## config.mk

```make
export PLATFORM = ihp-sg13g2
export DESIGN_NAME = mux_sel_sequencer_flat
export DESIGN_NICKNAME = d
export VERILOG_FILES = /design/src/rtl/mux_seq_pkg.sv /design/src/rtl/mux_sel_sequencer_if.sv /design/src/rtl/sync_nff.sv /design/src/rtl/mux_sel_sequencer.sv /design/src/flat_wrapper.sv
export SDC_FILE = /design/constraint.sdc
export NUM_CORES = 1
export LEC_CHECK = 0
export CAP_MARGIN = 20
export CORE_MARGIN = 20
export CORE_UTILIZATION = 60
export CTS_CLUSTER_DIAMETER = 30
export DETAILED_ROUTE_END_ITERATION = 8
export DONT_BUFFER_PORTS = 1
export PLACE_DENSITY = 0.8
export SLEW_MARGIN = 20
export SYNTH_ARGS = -nofsm -noshare
export SYNTH_HDL_FRONTEND = slang
export SYNTH_SLANG_ARGS = --single-unit
```

## constraint.sdc

```tcl
create_clock -name clk -period 1.5 [get_ports clk]
set_input_delay 0.15 -clock clk [delete_from_list [all_inputs] [get_ports clk]]
set_output_delay 0.15 -clock clk [all_outputs]
set_load 0.05 [all_outputs]
```

## src/rtl/mux_seq_pkg.sv

```systemverilog
// mux_seq_pkg: shared types, widths and dwell helper for the mux select sequencer
package mux_seq_pkg;
  localparam int SEL_W   = 2;
  localparam int NCH     = 4;
  localparam int DWELL_W = 4;
  typedef enum logic [1:0] {IDLE, MANUAL, AUTO} state_t;
  function automatic logic [DWELL_W-1:0] dwell_last(input logic [DWELL_W-1:0] d);
    return (d == '0) ? '0 : d - DWELL_W'(1);
  endfunction
endpackage

```

## src/rtl/mux_sel_sequencer_if.sv

```systemverilog
// mux_sel_sequencer_if: control inputs and mux-facing outputs of the select sequencer
interface mux_sel_sequencer_if;
  import mux_seq_pkg::*;
  logic               ena;
  logic [NCH-1:0]     din;
  logic               auto_mode;
  logic [SEL_W-1:0]   man_sel;
  logic [DWELL_W-1:0] dwell;
  logic [SEL_W-1:0]   sel;
  logic [NCH-1:0]     dout;
  logic               sel_stb;
  logic               wrap;
  modport master (output ena, din, auto_mode, man_sel, dwell, input sel, dout, sel_stb, wrap);
  modport slave (input ena, din, auto_mode, man_sel, dwell, output sel, dout, sel_stb, wrap);
endinterface

```

## src/rtl/sync_nff.sv

```systemverilog
// sync_nff: STAGES-deep flop chain synchroniser of width W
module sync_nff #(
  parameter int W      = 1,
  parameter int STAGES = 2
) (
  input  logic         clk,
  input  logic         rst_n,
  input  logic [W-1:0] d_i,
  output logic [W-1:0] q_o
);
  logic [STAGES-1:0][W-1:0] ff_q;
  always_ff @(posedge clk) begin
    if (!rst_n) ff_q <= '0;
    else ff_q <= {ff_q[STAGES-2:0], d_i};
  end
  assign q_o = ff_q[STAGES-1];
endmodule

```

## src/rtl/mux_sel_sequencer.sv

```systemverilog
// mux_sel_sequencer: manual or round-robin channel select for a downstream 4:1 mux
module mux_sel_sequencer
  import mux_seq_pkg::*;
#(
  parameter int SYNC_STAGES = 2,
  parameter int PRESCALE_W  = 8
) (
  input logic                 clk,
  input logic                 rst_n,
  mux_sel_sequencer_if.slave  bus
);
  state_t              state_q, state_d;
  logic [SEL_W-1:0]    sel_q, sel_d, man_s;
  logic [PRESCALE_W-1:0] psc_q, psc_d;
  logic [DWELL_W-1:0]  cnt_q, cnt_d;
  logic [NCH-1:0]      din_s;
  logic                stb_q, stb_d, wrap_q, wrap_d, auto_s, tick, last;
  sync_nff #(.W(NCH), .STAGES(SYNC_STAGES)) u_din (
    .clk(clk), .rst_n(rst_n), .d_i(bus.din), .q_o(din_s)
  );
  sync_nff #(.W(1), .STAGES(SYNC_STAGES)) u_auto (
    .clk(clk), .rst_n(rst_n), .d_i(bus.auto_mode), .q_o(auto_s)
  );
  sync_nff #(.W(SEL_W), .STAGES(SYNC_STAGES)) u_man (
    .clk(clk), .rst_n(rst_n), .d_i(bus.man_sel), .q_o(man_s)
  );
  assign tick = &psc_q;
  // >= rather than == so a dwell lowered below the count advances on the next tick
  assign last = cnt_q >= dwell_last(bus.dwell);
  always_comb begin
    state_d = !bus.ena ? IDLE : auto_s ? AUTO : MANUAL;
    sel_d   = sel_q;
    psc_d   = psc_q;
    cnt_d   = cnt_q;
    stb_d   = 1'b0;
    wrap_d  = 1'b0;
    if (state_d == MANUAL) begin
      sel_d = man_s;
      stb_d = man_s != sel_q;
    end else if (state_d == AUTO && state_q != AUTO) begin
      psc_d = '0;
      cnt_d = '0;
    end else if (state_d == AUTO) begin
      psc_d = psc_q + PRESCALE_W'(1);
      if (tick) begin
        cnt_d  = last ? '0 : cnt_q + DWELL_W'(1);
        sel_d  = last ? sel_q + SEL_W'(1) : sel_q;
        stb_d  = last;
        wrap_d = last && sel_q == SEL_W'(NCH - 1);
      end
    end
  end
  always_ff @(posedge clk) begin
    if (!rst_n) begin
      state_q <= IDLE;
      sel_q   <= '0;
      psc_q   <= '0;
      cnt_q   <= '0;
      stb_q   <= 1'b0;
      wrap_q  <= 1'b0;
    end else begin
      state_q <= state_d;
      sel_q   <= sel_d;
      psc_q   <= psc_d;
      cnt_q   <= cnt_d;
      stb_q   <= stb_d;
      wrap_q  <= wrap_d;
    end
  end
  assign bus.sel     = sel_q;
  assign bus.dout    = din_s;
  assign bus.sel_stb = stb_q;
  assign bus.wrap    = wrap_q;
endmodule

```

## src/flat_wrapper.sv

```systemverilog
// flat-port wrapper written by rule: the top's interface ports become plain ports
module mux_sel_sequencer_flat import mux_seq_pkg::*;
#(
  parameter int SYNC_STAGES = 2,
  parameter int PRESCALE_W  = 8
)
  (clk, rst_n, bus_ena, bus_din, bus_auto_mode, bus_man_sel, bus_dwell, bus_sel, bus_dout, bus_sel_stb, bus_wrap);
  mux_sel_sequencer_if bus_i ();
  input logic clk;
  input logic rst_n;
  input wire logic [$bits(bus_i.ena)-1:0] bus_ena;
  input wire logic [$bits(bus_i.din)-1:0] bus_din;
  input wire logic [$bits(bus_i.auto_mode)-1:0] bus_auto_mode;
  input wire logic [$bits(bus_i.man_sel)-1:0] bus_man_sel;
  input wire logic [$bits(bus_i.dwell)-1:0] bus_dwell;
  output wire logic [$bits(bus_i.sel)-1:0] bus_sel;
  output wire logic [$bits(bus_i.dout)-1:0] bus_dout;
  output wire logic [$bits(bus_i.sel_stb)-1:0] bus_sel_stb;
  output wire logic [$bits(bus_i.wrap)-1:0] bus_wrap;
  assign bus_i.ena = bus_ena;
  assign bus_i.din = bus_din;
  assign bus_i.auto_mode = bus_auto_mode;
  assign bus_i.man_sel = bus_man_sel;
  assign bus_i.dwell = bus_dwell;
  assign bus_sel = bus_i.sel;
  assign bus_dout = bus_i.dout;
  assign bus_sel_stb = bus_i.sel_stb;
  assign bus_wrap = bus_i.wrap;
  mux_sel_sequencer #(.SYNC_STAGES(SYNC_STAGES), .PRESCALE_W(PRESCALE_W)) u_core (.clk(clk), .rst_n(rst_n), .bus(bus_i));
endmodule
```

=== After elaboration in Yosys (flattened, before gate mapping) ===
Cells that the tools add are included.
W data, S select, Z words.

* Bits in registers: 32
* Latch bits: 0
* Bits in writable memories: 0
* ROM bits: 0
* Bits of input ports: 14
* Output and inout bits: 8
* Word-level logic and storage cells: 58
* Memories: 0

* $add $sub $neg: 4
* $mul: 0
* Divide/modulo/power cells: 0
* Order comparisons: 1
* Equality and inequality tests: 6
* Shift-type cells: 0
* Muxes and demuxes: 18
* Bitwise logic cells: 4
* Reductions and logical operators: 13

{| class="wikitable"
|+ Operators by type and width
! kind !! number
|-
| $mux W4 || 5
|-
| $mux W8 || 2
|-
| $mux W2 || 7
|-
| $reduce_bool A2 Y1 || 5
|-
| $add A8 B1 Y8 const B || 1
|-
| $reduce_and A8 Y1 || 1
|-
| $reduce_or A5 Y1 || 1
|-
| $add A4 B1 Y4 const B || 1
|-
| $eq A2 B2 Y1 const B || 2
|-
| $ge A4 B4 Y1 || 1
|-
| $logic_not A4 Y1 || 1
|-
| $mux W1 || 4
|-
| $not A1 Y1 || 4
|-
| $reduce_and A4 Y1 || 1
|-
| $sub A4 B1 Y4 const B || 1
|-
| $reduce_and A3 Y1 || 1
|-
| $add A2 B1 Y2 const B || 1
|-
| $eq A2 B1 Y1 const B || 1
|-
| $logic_and A1 B1 Y1 || 2
|-
| $ne A2 B1 Y1 const B || 1
|-
| $ne A2 B2 Y1 || 1
|-
| $ne A2 B2 Y1 const B || 1
|-
| $reduce_and A2 Y1 || 1
|}

=== Logic depth before layout (Yosys ltp) ===
Gate-level depths: netlist (run 1).

* Depth after elaboration: 8
* Depth in mapped cells: 7
* Mapped depth without buffers: 6

=== By module ===
From an unflattened synthesis (run 1), not the netlist that was laid out.

* Cells, all modules: 166
* Area, all modules: 2790.4 um^2

{| class="wikitable"
|+ Modules (own cells, without submodules)
! module !! instances !! cells an instance !! area each (um^2) !! sequential area each (um^2)
|-
| mux_sel_sequencer || 1 || 129 || 1912.2 || 881.8
|-
| sync_nff at u_core.u_din || 1 || 21 || 500.8 || 391.9
|-
| sync_nff at u_core.u_man || 1 || 11 || 254.0 || 196.0
|-
| sync_nff at u_core.u_auto || 1 || 5 || 123.4 || 98.0
|}

=== Worst setup path before layout (run 1) ===
No wires, ideal clock.

* Path type: register to register
* Start point: reg u_core.psc_q[0]
* End point: reg u_core.sel_q[1] (netlist: u_core.bus.sel[1])
* Library setup time: 117 ps
* Arrival time: 1078 ps
* Path slack: 304 ps
* Cell stages (with the launch flop): 8
* Buffers on the path: 1
* Period minus slack after synthesis: 1196 ps
* Cells stage by stage: dfrbpq_1 > and3_1 > buf_4 > nand4_1 > nor3_2 > nand4_1 > mux2_1 > and3_1

* Word-level cells in the longest chain between the ends: 3

{| class="wikitable"
|+ RTL lines
! element !! RTL line !! text
|-
| start, declared || mux_sel_sequencer.sv:14 || <nowiki>logic [PRESCALE_W-1:0] psc_q, psc_d;</nowiki>
|-
| start signal, assigned || mux_sel_sequencer.sv:64 || <nowiki>psc_q <= psc_d;</nowiki>
|-
| $reduce_and A8 Y1 || mux_sel_sequencer.sv:27 || <nowiki>assign tick = &psc_q;</nowiki>
|-
| $reduce_bool A2 Y1 (no line) || -- ||
|-
| $reduce_and A4 Y1 (no line) || -- ||
|-
| end signal, assigned || mux_sel_sequencer.sv:63 || <nowiki>sel_q <= sel_d;</nowiki>
|-
| end, declared || mux_sel_sequencer.sv:13 || <nowiki>logic [SEL_W-1:0] sel_q, sel_d, man_s;</nowiki>
|}

Every way passes these cells.
A chain may end at the register's enable or synchronous reset.

=== Final worst setup path (run 1) ===
Ends and elaborated chain as after synthesis.

==> results.md, run 1 <==
* CTS Buf Count at 9
* Fill cell instance count of the final layout at 194
* Normalized max-slew margin at 86.3%
* CTS sink cnt at 32
* Cell row count at 17
* Clock tree from TritonCTS: done
* Core area at 4350 um2
* Clock H-tree levels at 3
* Power after layout at roughly 1.5 mW
* Antenna violations before repair at 0
* Max-cap violation count at 0
* Power per cell area at 484 nW/um2
* Max IR drop VDD at about 6100 uV
* Global-route wire length before repair at 7060 um
* Internal power of the cells at between 1 and 1.5 mW
* Syn. warnings at 1
* Vias in the first global route at 1156
* Drt wl/cell at 21.1 um
* Worst R2R End: u_core.bus.sel[1]
* Part of the cycle the worst path needs at 90.6%
* Number of optimization iterations in the first detailed-route pass at 4
* Number of distinct library cell variants in the gate-level netlist after synthesis at 27
* Startpoint type of the worst setup path: register
* Initial Util at between 60% and 70%
* Syn Area/Cell at 17.2 um2
* Highest Clock Rate at 736 MHz
* Routed wire length at 4350 um
* Share of power burned in combinational logic at ~4.1%
* Leakage component of the power at 87.3 nW
* Final estimated routing congestion in global placement at roughly 0.49
* Switching power at 224 uW
* Part of the power in the clock network at between 10% and 20%
* First DRT Iteration DRCs at 43
* Sequential cell fraction of total power at 77.0%
* Worst endpoint data arrival time at 1.50 ns
* Area occupied by registers at 1570 um2
* Global-route usage over all layers at 5.98%
* Setup slack on the worst flop-to-flop path at 0.14 ns
* Number of synthesized register bits at 32
* Final slew viol count at 0
* Pins over their fanout limit at 0
* Remaining global-route overflow at 0
* Kind of end point of the critical path: register
* Count of endpoints failing setup in the final report at 0
* Remaining DRCs at 0
* Largest net degree at the start of global routing at 14
* Worst R2R Path Depth at 6
* CTS Buffer Depth at 2
* CTS clock-pin slew for the worst setup and hold paths at 0.06 ns
* Startpoint of the most critical setup path: u_core.psc_q[0]
* Clock latency of the later-clocked register in the worst-skew pair at 0.24 ns
* Synthesized netlist cell count at 161
* Clk root buf: sg13g2_buf_2
* Fraction of power spent switching nets at 14.5%
* Origin of the critical flop-to-flop path: u_core.psc_q[0]
* Area overhead of the layout relative to synthesis at 15.4%
* Ant. Diodes at 0
* Critical Path Sink: u_core.bus.sel[1]
* Fraction of the yosys area taken by sequential cells at 56.8%
* Total die area at 11600 um2
* Share of layout cells above drive strength 1 at 5.34%
* DP HPWL at between 3000 and 4000 um
* Clock period minus final worst setup slack at 1.36 ns
* Worst path required time at 1.64 ns
* Tap cells at 0
* Top-level I/O count at 22
* Share of the core filled with cells in the final layout at 73.3%
* Run status: complete, no violations
* Vertical die dimension at around 110 um
* Cell area after technology mapping at 2760 um2
* Hold Vio Cnt, Final at 0
* Routed vias/inst at 5.50
* Slew at the pin closest to its max-slew limit at 0.342 ns
* Setup repair after global routing missed its margin: no
* Total via count after detailed routing at 1132
* Routed Antenna Nets at 0
* Number of nets in the layout at 222
* Maximum clock skew at final layout at 0.0107 ns
* Total Negative Setup Slacks at 0 ns
* Kind of critical path: reg -> reg
* Floorplan die width at 108 um
* Worst-path fanout max at 6
* Post-route non-filler standard cell count at 206
* Hold Path Class: in -> reg
* Post-cts sizing count at 0
* Number of instances in the placed design at 185
* Area of combinational cells with multiple inputs at 1080 um2
* Count of port buffers added during placement at 0
## power groups by stage
stage | Sequential (mW) | Combinational, mW | Clock (mW)
2_1_floorplan | 1.19 | 0.0470 | 0
3_3_place_gp | 1.20 | 0.0396 | 0
3_5_place_dp | 1.20 | 0.0419 | 0
4_1_cts | 1.19 | 0.0606 | 0.299
5_1_grt | 1.19 | 0.0710 | 0.333
6_report | 1.19 | 0.0638 | 0.292
## worst max-delay path, cell delays in order (launching register included)
cell	delay [ns]
sg13g2_dfrbpq_1	0.23
sg13g2_and3_1	0.20
sg13g2_nand4_1	0.20
sg13g2_nor3_2	0.20
sg13g2_nand4_1	0.18
sg13g2_mux2_1	0.16
sg13g2_and3_1	0.08
## layer usage
metal | track usage (%) | up-vias | wire [um]
Metal4 | 0 | 0 | 45
Metal1 | - | 618 | -
Metal3 | 8.39 | 9 | 1760
Metal5 | 0 | - | 0
Metal2 | 16.6 | 505 | 2550
## logic make-up after synthesis
logic type	synth area share, %
simple gates	26.7
compound gates	8.60
other cells	0.263
flops	56.8
xor+xnor	3.15
buf+inv	3.81
mux	0.657
## worst min path at each step
| stage | start | end | slack [ns] | cells after the start |
|---|---|---|---|---|
| 2_1_floorplan | bus_auto_mode | u_core.u_auto.ff_q[0] | 0.24 | 1 |
| 3_3_place_gp | bus_din[0] | u_core.u_din.ff_q[0] | 0.24 | 1 |
| 3_5_place_dp | rst_n | u_core.u_man.q_o[0] | 0.24 | 1 |
| 4_1_cts | rst_n | u_core.bus.sel_stb | 0.03 | 2 |
| 5_1_grt | rst_n | u_core.bus.sel_stb | 0.01 | 2 |
| 6_report | rst_n | u_core.bus.sel_stb | 0.04 | 2 |
## stage by stage
stage | instance area [um2] | hold WS (ns) | setup WS [ns]
after floorplan | 2990 | 0.241 | 0.304
after global placement | 2930 | 0.242 | 0.256
after detailed placement | 2930 | 0.242 | 0.156
after CTS | 3170 | 0.0304 | 0.148
after global routing | 3190 | 0.0146 | 0.0128
final | 3190 | 0.0351 | 0.141
## cell usage in the layout, fill, tap and decap left out, types with 2 or more instances in the layout
master                netlist  layout
sg13g2_and2_1              20      20
sg13g2_tiehi                1      32
sg13g2_nand4_1              5       5
sg13g2_and3_1               4       4
sg13g2_buf_1                8       4
sg13g2_nand3_1              5       5
sg13g2_or2_1                2       2
sg13g2_nand2b_1             4       4
sg13g2_buf_2                0       9
sg13g2_nor2_1              17      17
sg13g2_inv_1                6       6
sg13g2_dfrbpq_1            32      32
sg13g2_dlygate4sd3_1        0      10
sg13g2_a21o_1               2       2
sg13g2_xor2_1               5       5
sg13g2_or3_1                2       2
sg13g2_a22oi_1              4       4
sg13g2_nor3_1               3       3
sg13g2_nor2b_1              6       6
sg13g2_a21oi_1             10      10
sg13g2_o21ai_1              7       7
sg13g2_nand2_1             11      11
## registers in the layout, indices dropped and copies added (netlist names), 2 cells and up
name and cells:
u_core.psc_q 8, u_core.cnt_q 4, u_core.u_din.ff_q 4, u_core.u_din.q_o 4, u_core.bus.sel 2, u_core.state_q 2, u_core.u_man.ff_q 2, u_core.u_man.q_o 2
## cells in the mapped netlist
cell             instances  area (um2)
sg13g2_nand4_1           5        54.4
sg13g2_buf_1             8        58.1
sg13g2_a21oi_1          10        90.7
sg13g2_tiehi             1        7.26
sg13g2_nor2b_1           6        54.4
sg13g2_o21ai_1           7        63.5
sg13g2_a221oi_1          1        14.5
sg13g2_or3_1             2        25.4
sg13g2_nand2b_1          4        36.3
sg13g2_a22oi_1           4        43.4
sg13g2_inv_1             6        32.7
sg13g2_xnor2_1           1        14.5
sg13g2_or2_2             1        10.9
sg13g2_dfrbpq_1         32        1570
sg13g2_nor2_1           17         123
sg13g2_or2_1             2        18.1
sg13g2_nor3_2            1        16.3
sg13g2_or4_1             1        14.5
sg13g2_and3_1            4        50.8
sg13g2_nor3_1            3        27.2
sg13g2_nand2_1          11        79.8
sg13g2_mux2_1            1        18.1
sg13g2_and2_1           20         181
sg13g2_xor2_1            5        72.6
sg13g2_a21o_1            2        25.4
sg13g2_buf_4             1        14.5
sg13g2_nand3_1           5        45.4
## cell type report
type / count / area share, %
Timing Repair Buffer: 14 / 6.03
Inverter: 6 / 1.02
Multi-Input combinational cell: 113 / 33.9
Sequential cell: 32 / 49.2
Clock buffer: 9 / 2.56
Tie cell: 32 / 7.29
## timing repair
action,CTS,global route
endpoints found under the hold margin,14,0
hold buffers,10,0
setup buffers,0,0
Note: power is estimated with default switching activity, not from simulation.
==> run 2, diff against run 1 <==
- SETUP_SLACK_MARGIN: default -> 0.4
==> run 2 against run 1 <==
- count of clock-buffer cells in the layout is 7 higher
- via count is 5.9% higher
- fmax is 11% higher
- combinational power is 12% higher
- register-to-register slack better by 0.14 ns
- non-clock buffer count is 8 higher
- design area is 5.3% higher
- clock skew is 0.00096 ns lower
- hold slack better by 0.0030 ns
- critical endpoint unchanged
- critical path depth is 1 higher
- final cell count is 7.3% higher
==> results.md, run 2 (synthesis gave the netlist of run 1 again) <==
* Run status: complete, no violations
* Number of instances in the placed design at 185 (unchanged)
* Worst endpoint data arrival time at 1.35 ns (-0.15 ns)
* Setup slack on the worst flop-to-flop path at 0.28 ns (+0.14 ns)
* CTS clock-pin slew for the worst setup and hold paths at 0.06 ns (about the same)
* Part of the cycle the worst path needs at 81.3% (-9.2 points)
* DP HPWL at 3260 um (+7.5%)
* Amount of wire on Metal3 after detailed routing at 1920 um (+9.6%)
* Max IR drop VDD at 7460 uV (+23%)
* Core area at 4350 um2 (unchanged)
* Pins over their fanout limit at 0 (unchanged)
* Final estimated routing congestion in global placement at 0.501 (+1.8%)
* Most frequent standard cell in the layout excluding fill and tap cells: sg13g2_tiehi
* Highest Clock Rate at 820 MHz (+11%)
* CTS Buffer Depth at 2 (unchanged)
* Remaining DRCs at 0 (unchanged)
* Fill cell instance count of the final layout at 192 (-1.0%)
* Area overhead of the layout relative to synthesis at 21.6%
* Area of combinational cells with multiple inputs at 1110 um2 (+2.3%)
* Most flops, register: u_core.psc_q
* Count of port buffers added during placement at 0 (unchanged)
* Kind of end point of the critical path: register
* Hold Path Class: in -> reg
* Total die area at 11600 um2 (unchanged)
* Worst R2R Path Depth at 7 (+1)
* Hold Vio Cnt, Final at 0 (unchanged)
* Count of endpoints failing setup in the final report at 0 (unchanged)
* Cell row count at 17 (unchanged)
* Antenna violations before repair at 0 (unchanged)
* Vias in the first global route at 1188 (+2.8%)
* Worst-path fanout max at 4 (-2)
* Worst R2R End: u_core.bus.sel[1]
* Cell-by-cell trace of the critical path: nand2b_2 -> a221oi_1 -> or4_1 -> a22oi_1 -> buf_2 -> mux2_1 -> and3_1
* Power per cell area at 485 nW/um2 (+0.29%)
* Clock tree from TritonCTS: done
* Remaining global-route overflow at 0 (unchanged)
* Start point of the worst min-delay path: rst_n
* Startpoint type of the worst setup path: register
* Routed vias/inst at 5.43 (-1.3%)
* Drt wl/cell at 22.2 um (+5.2%)
* Kind of critical path: reg -> reg
* Clock H-tree levels at 3 (unchanged)
* Metal2 wire length at 2740 um (+7.4%)
* Worst hold path depth at 2 (unchanged)
* Worst-case setup margin in the final layout at 0.280 ns (+0.139 ns)
* Clock period minus final worst setup slack at 1.22 ns (-0.139 ns)
* Origin of the critical flop-to-flop path: u_core.cnt_q[1]
* Maximum clock skew at final layout at 0.00978 ns (-0.000957 ns)
* CTS sink cnt at 32 (unchanged)
* Total Negative Setup Slacks at 0 ns (unchanged)
* First DRT Iteration DRCs at 119 (+180%)
* Max reg flops at 8 (unchanged)
* Post-route non-filler standard cell count at 221 (+7.3%)
* Routed Antenna Nets at 0 (unchanged)
* CTS Buf Count at 9 (unchanged)
* Vertical die dimension at 108 um (unchanged)
* Tap cells at 0 (unchanged)
* Highest-count cells in the layout ignoring fill and taps: sg13g2_tiehi (32), sg13g2_dfrbpq_1 (27), sg13g2_and2_1 (20)
* Floorplan die width at 108 um (unchanged)
* Cell type of the slowest stage on the worst timing path: sg13g2_dfrbpq_2
* Normalized max-slew margin at 85.0% (-1.3 points)
* Max-cap violation count at 0 (unchanged)
* Total via count after detailed routing at 1199 (+5.9%)
* Global-route wire length before repair at 7640 um (+8.3%)
* Minimum setup slack after placement at 0.150 ns (-0.00619 ns)
* Initial Util at 63.5% (unchanged)
* Final slew viol count at 0 (unchanged)
* Global-route usage over all layers at 6.41% (+0.43 points)
* Worst path required time at 1.63 ns (about the same)
* Metal4 layer wire length in the routed design at 246 um (+450%)
* Slew at the pin closest to its max-slew limit at 0.376 ns (+0.0334 ns)
* Number of optimization iterations in the first detailed-route pass at 4 (unchanged)
* Area occupied by registers at 1580 um2 (+0.58%)
* Number of nets in the layout at 230 (+3.6%)
* Top-level I/O count at 22 (unchanged)
* Slowest cell delay on critical path at 0.21 ns (-0.02 ns)
* Startpoint of the most critical setup path: u_core.cnt_q[1]
* Clk root buf: sg13g2_buf_2
* Ant. Diodes at 0 (unchanged)
* Worst hold path endpoint: u_core.bus.sel_stb
* Share of layout cells above drive strength 1 at 11.8% (+6.4 points)
* Routed wire length at 4910 um (+13%)
* Leakage component of the power at 80.6 nW (-7.7%)
* Largest net degree at the start of global routing at 12 (-2)
* Clock latency of the later-clocked register in the worst-skew pair at 0.24 ns (about the same)
* Setup repair after global routing missed its margin: yes
-- run 2: changes by cell type in the layout (fill, tap and decap cells not counted), moves of 2 or more --
cell / before / now
sg13g2_dfrbpq_1: 32 / 27
sg13g2_dfrbpq_2: 0 / 5
sg13g2_a21oi_1: 10 / 7
sg13g2_buf_2: 9 / 13
sg13g2_dlygate4sd3_1: 10 / 12
sg13g2_a21oi_2: 0 / 3
sg13g2_buf_1: 4 / 13
-- run 2: routing by layer --
layer   GRT usage (%)  part of all wire [%]
Metal2           17.8                    56
Metal3           8.68                    39
Metal4          0.343                   5.0
Metal5              0                     0
-- run 2: report_power, final --
| group | internal [mW] | switching [mW] |
|---|---|---|
| Combinational | 0.0343 | 0.0369 |
| Clock | 0.169 | 0.203 |
| Sequential | 1.17 | 0.0157 |
-- run 2: how the worst max path moves through the flow --
stage                         to  slack, ns  depth (start not counted)
6_report       u_core.bus.sel[1]       0.28                          7
3_5_place_dp   u_core.bus.sel[1]       0.15                          6
4_1_cts        u_core.bus.sel[1]       0.30                          7
5_1_grt        u_core.bus.sel[1]       0.19                          7
3_3_place_gp   u_core.bus.sel[1]       0.27                          6
2_1_floorplan  u_core.bus.sel[1]       0.33                          7
-- run 2: timing repair --
item | in CTS | in global routing
gates resized for setup | 5 | 4
cloned | 0 | 0
setup buffers | 7 | 0
endpoints found under the setup margin | 8 | 10
hold endpoints to repair | 13 | 2
hold buffers | 11 | 1
pin swaps | 10 | 2
-- run 2: cell type report --
cell class / count / share of cell area [%]
Sequential cell: 32 / 47.0
Clock buffer: 16 / 3.95
Timing Repair Buffer: 22 / 8.22
Tie cell: 32 / 6.92
Multi-Input combinational cell: 113 / 33.0
Inverter: 6 / 0.973
-- run 2: through the flow --
step	total power [mW]	instance area [um2]	hold slack, ns	util (%)
6_report	1.63	3360	0.0380	77.2
5_1_grt	1.68	3360	0.0139	77.2
4_1_cts	1.63	3310	0.00457	76.2
3_5_place_dp	1.25	2930	0.244	67.4
3_3_place_gp	1.24	2930	0.242	67.4
2_1_floorplan	1.24	3000	0.241	-
-- run 2: critical path, delay by kind of cell, from the launching register on --
family	cells	cell delay, ns
multiplexers	1	0.13
AND/OR/NAND/NOR	3	0.37
AO/OA/AOI/OAI	2	0.28
flip-flops	1	0.21
buffers and inverters	1	0.11
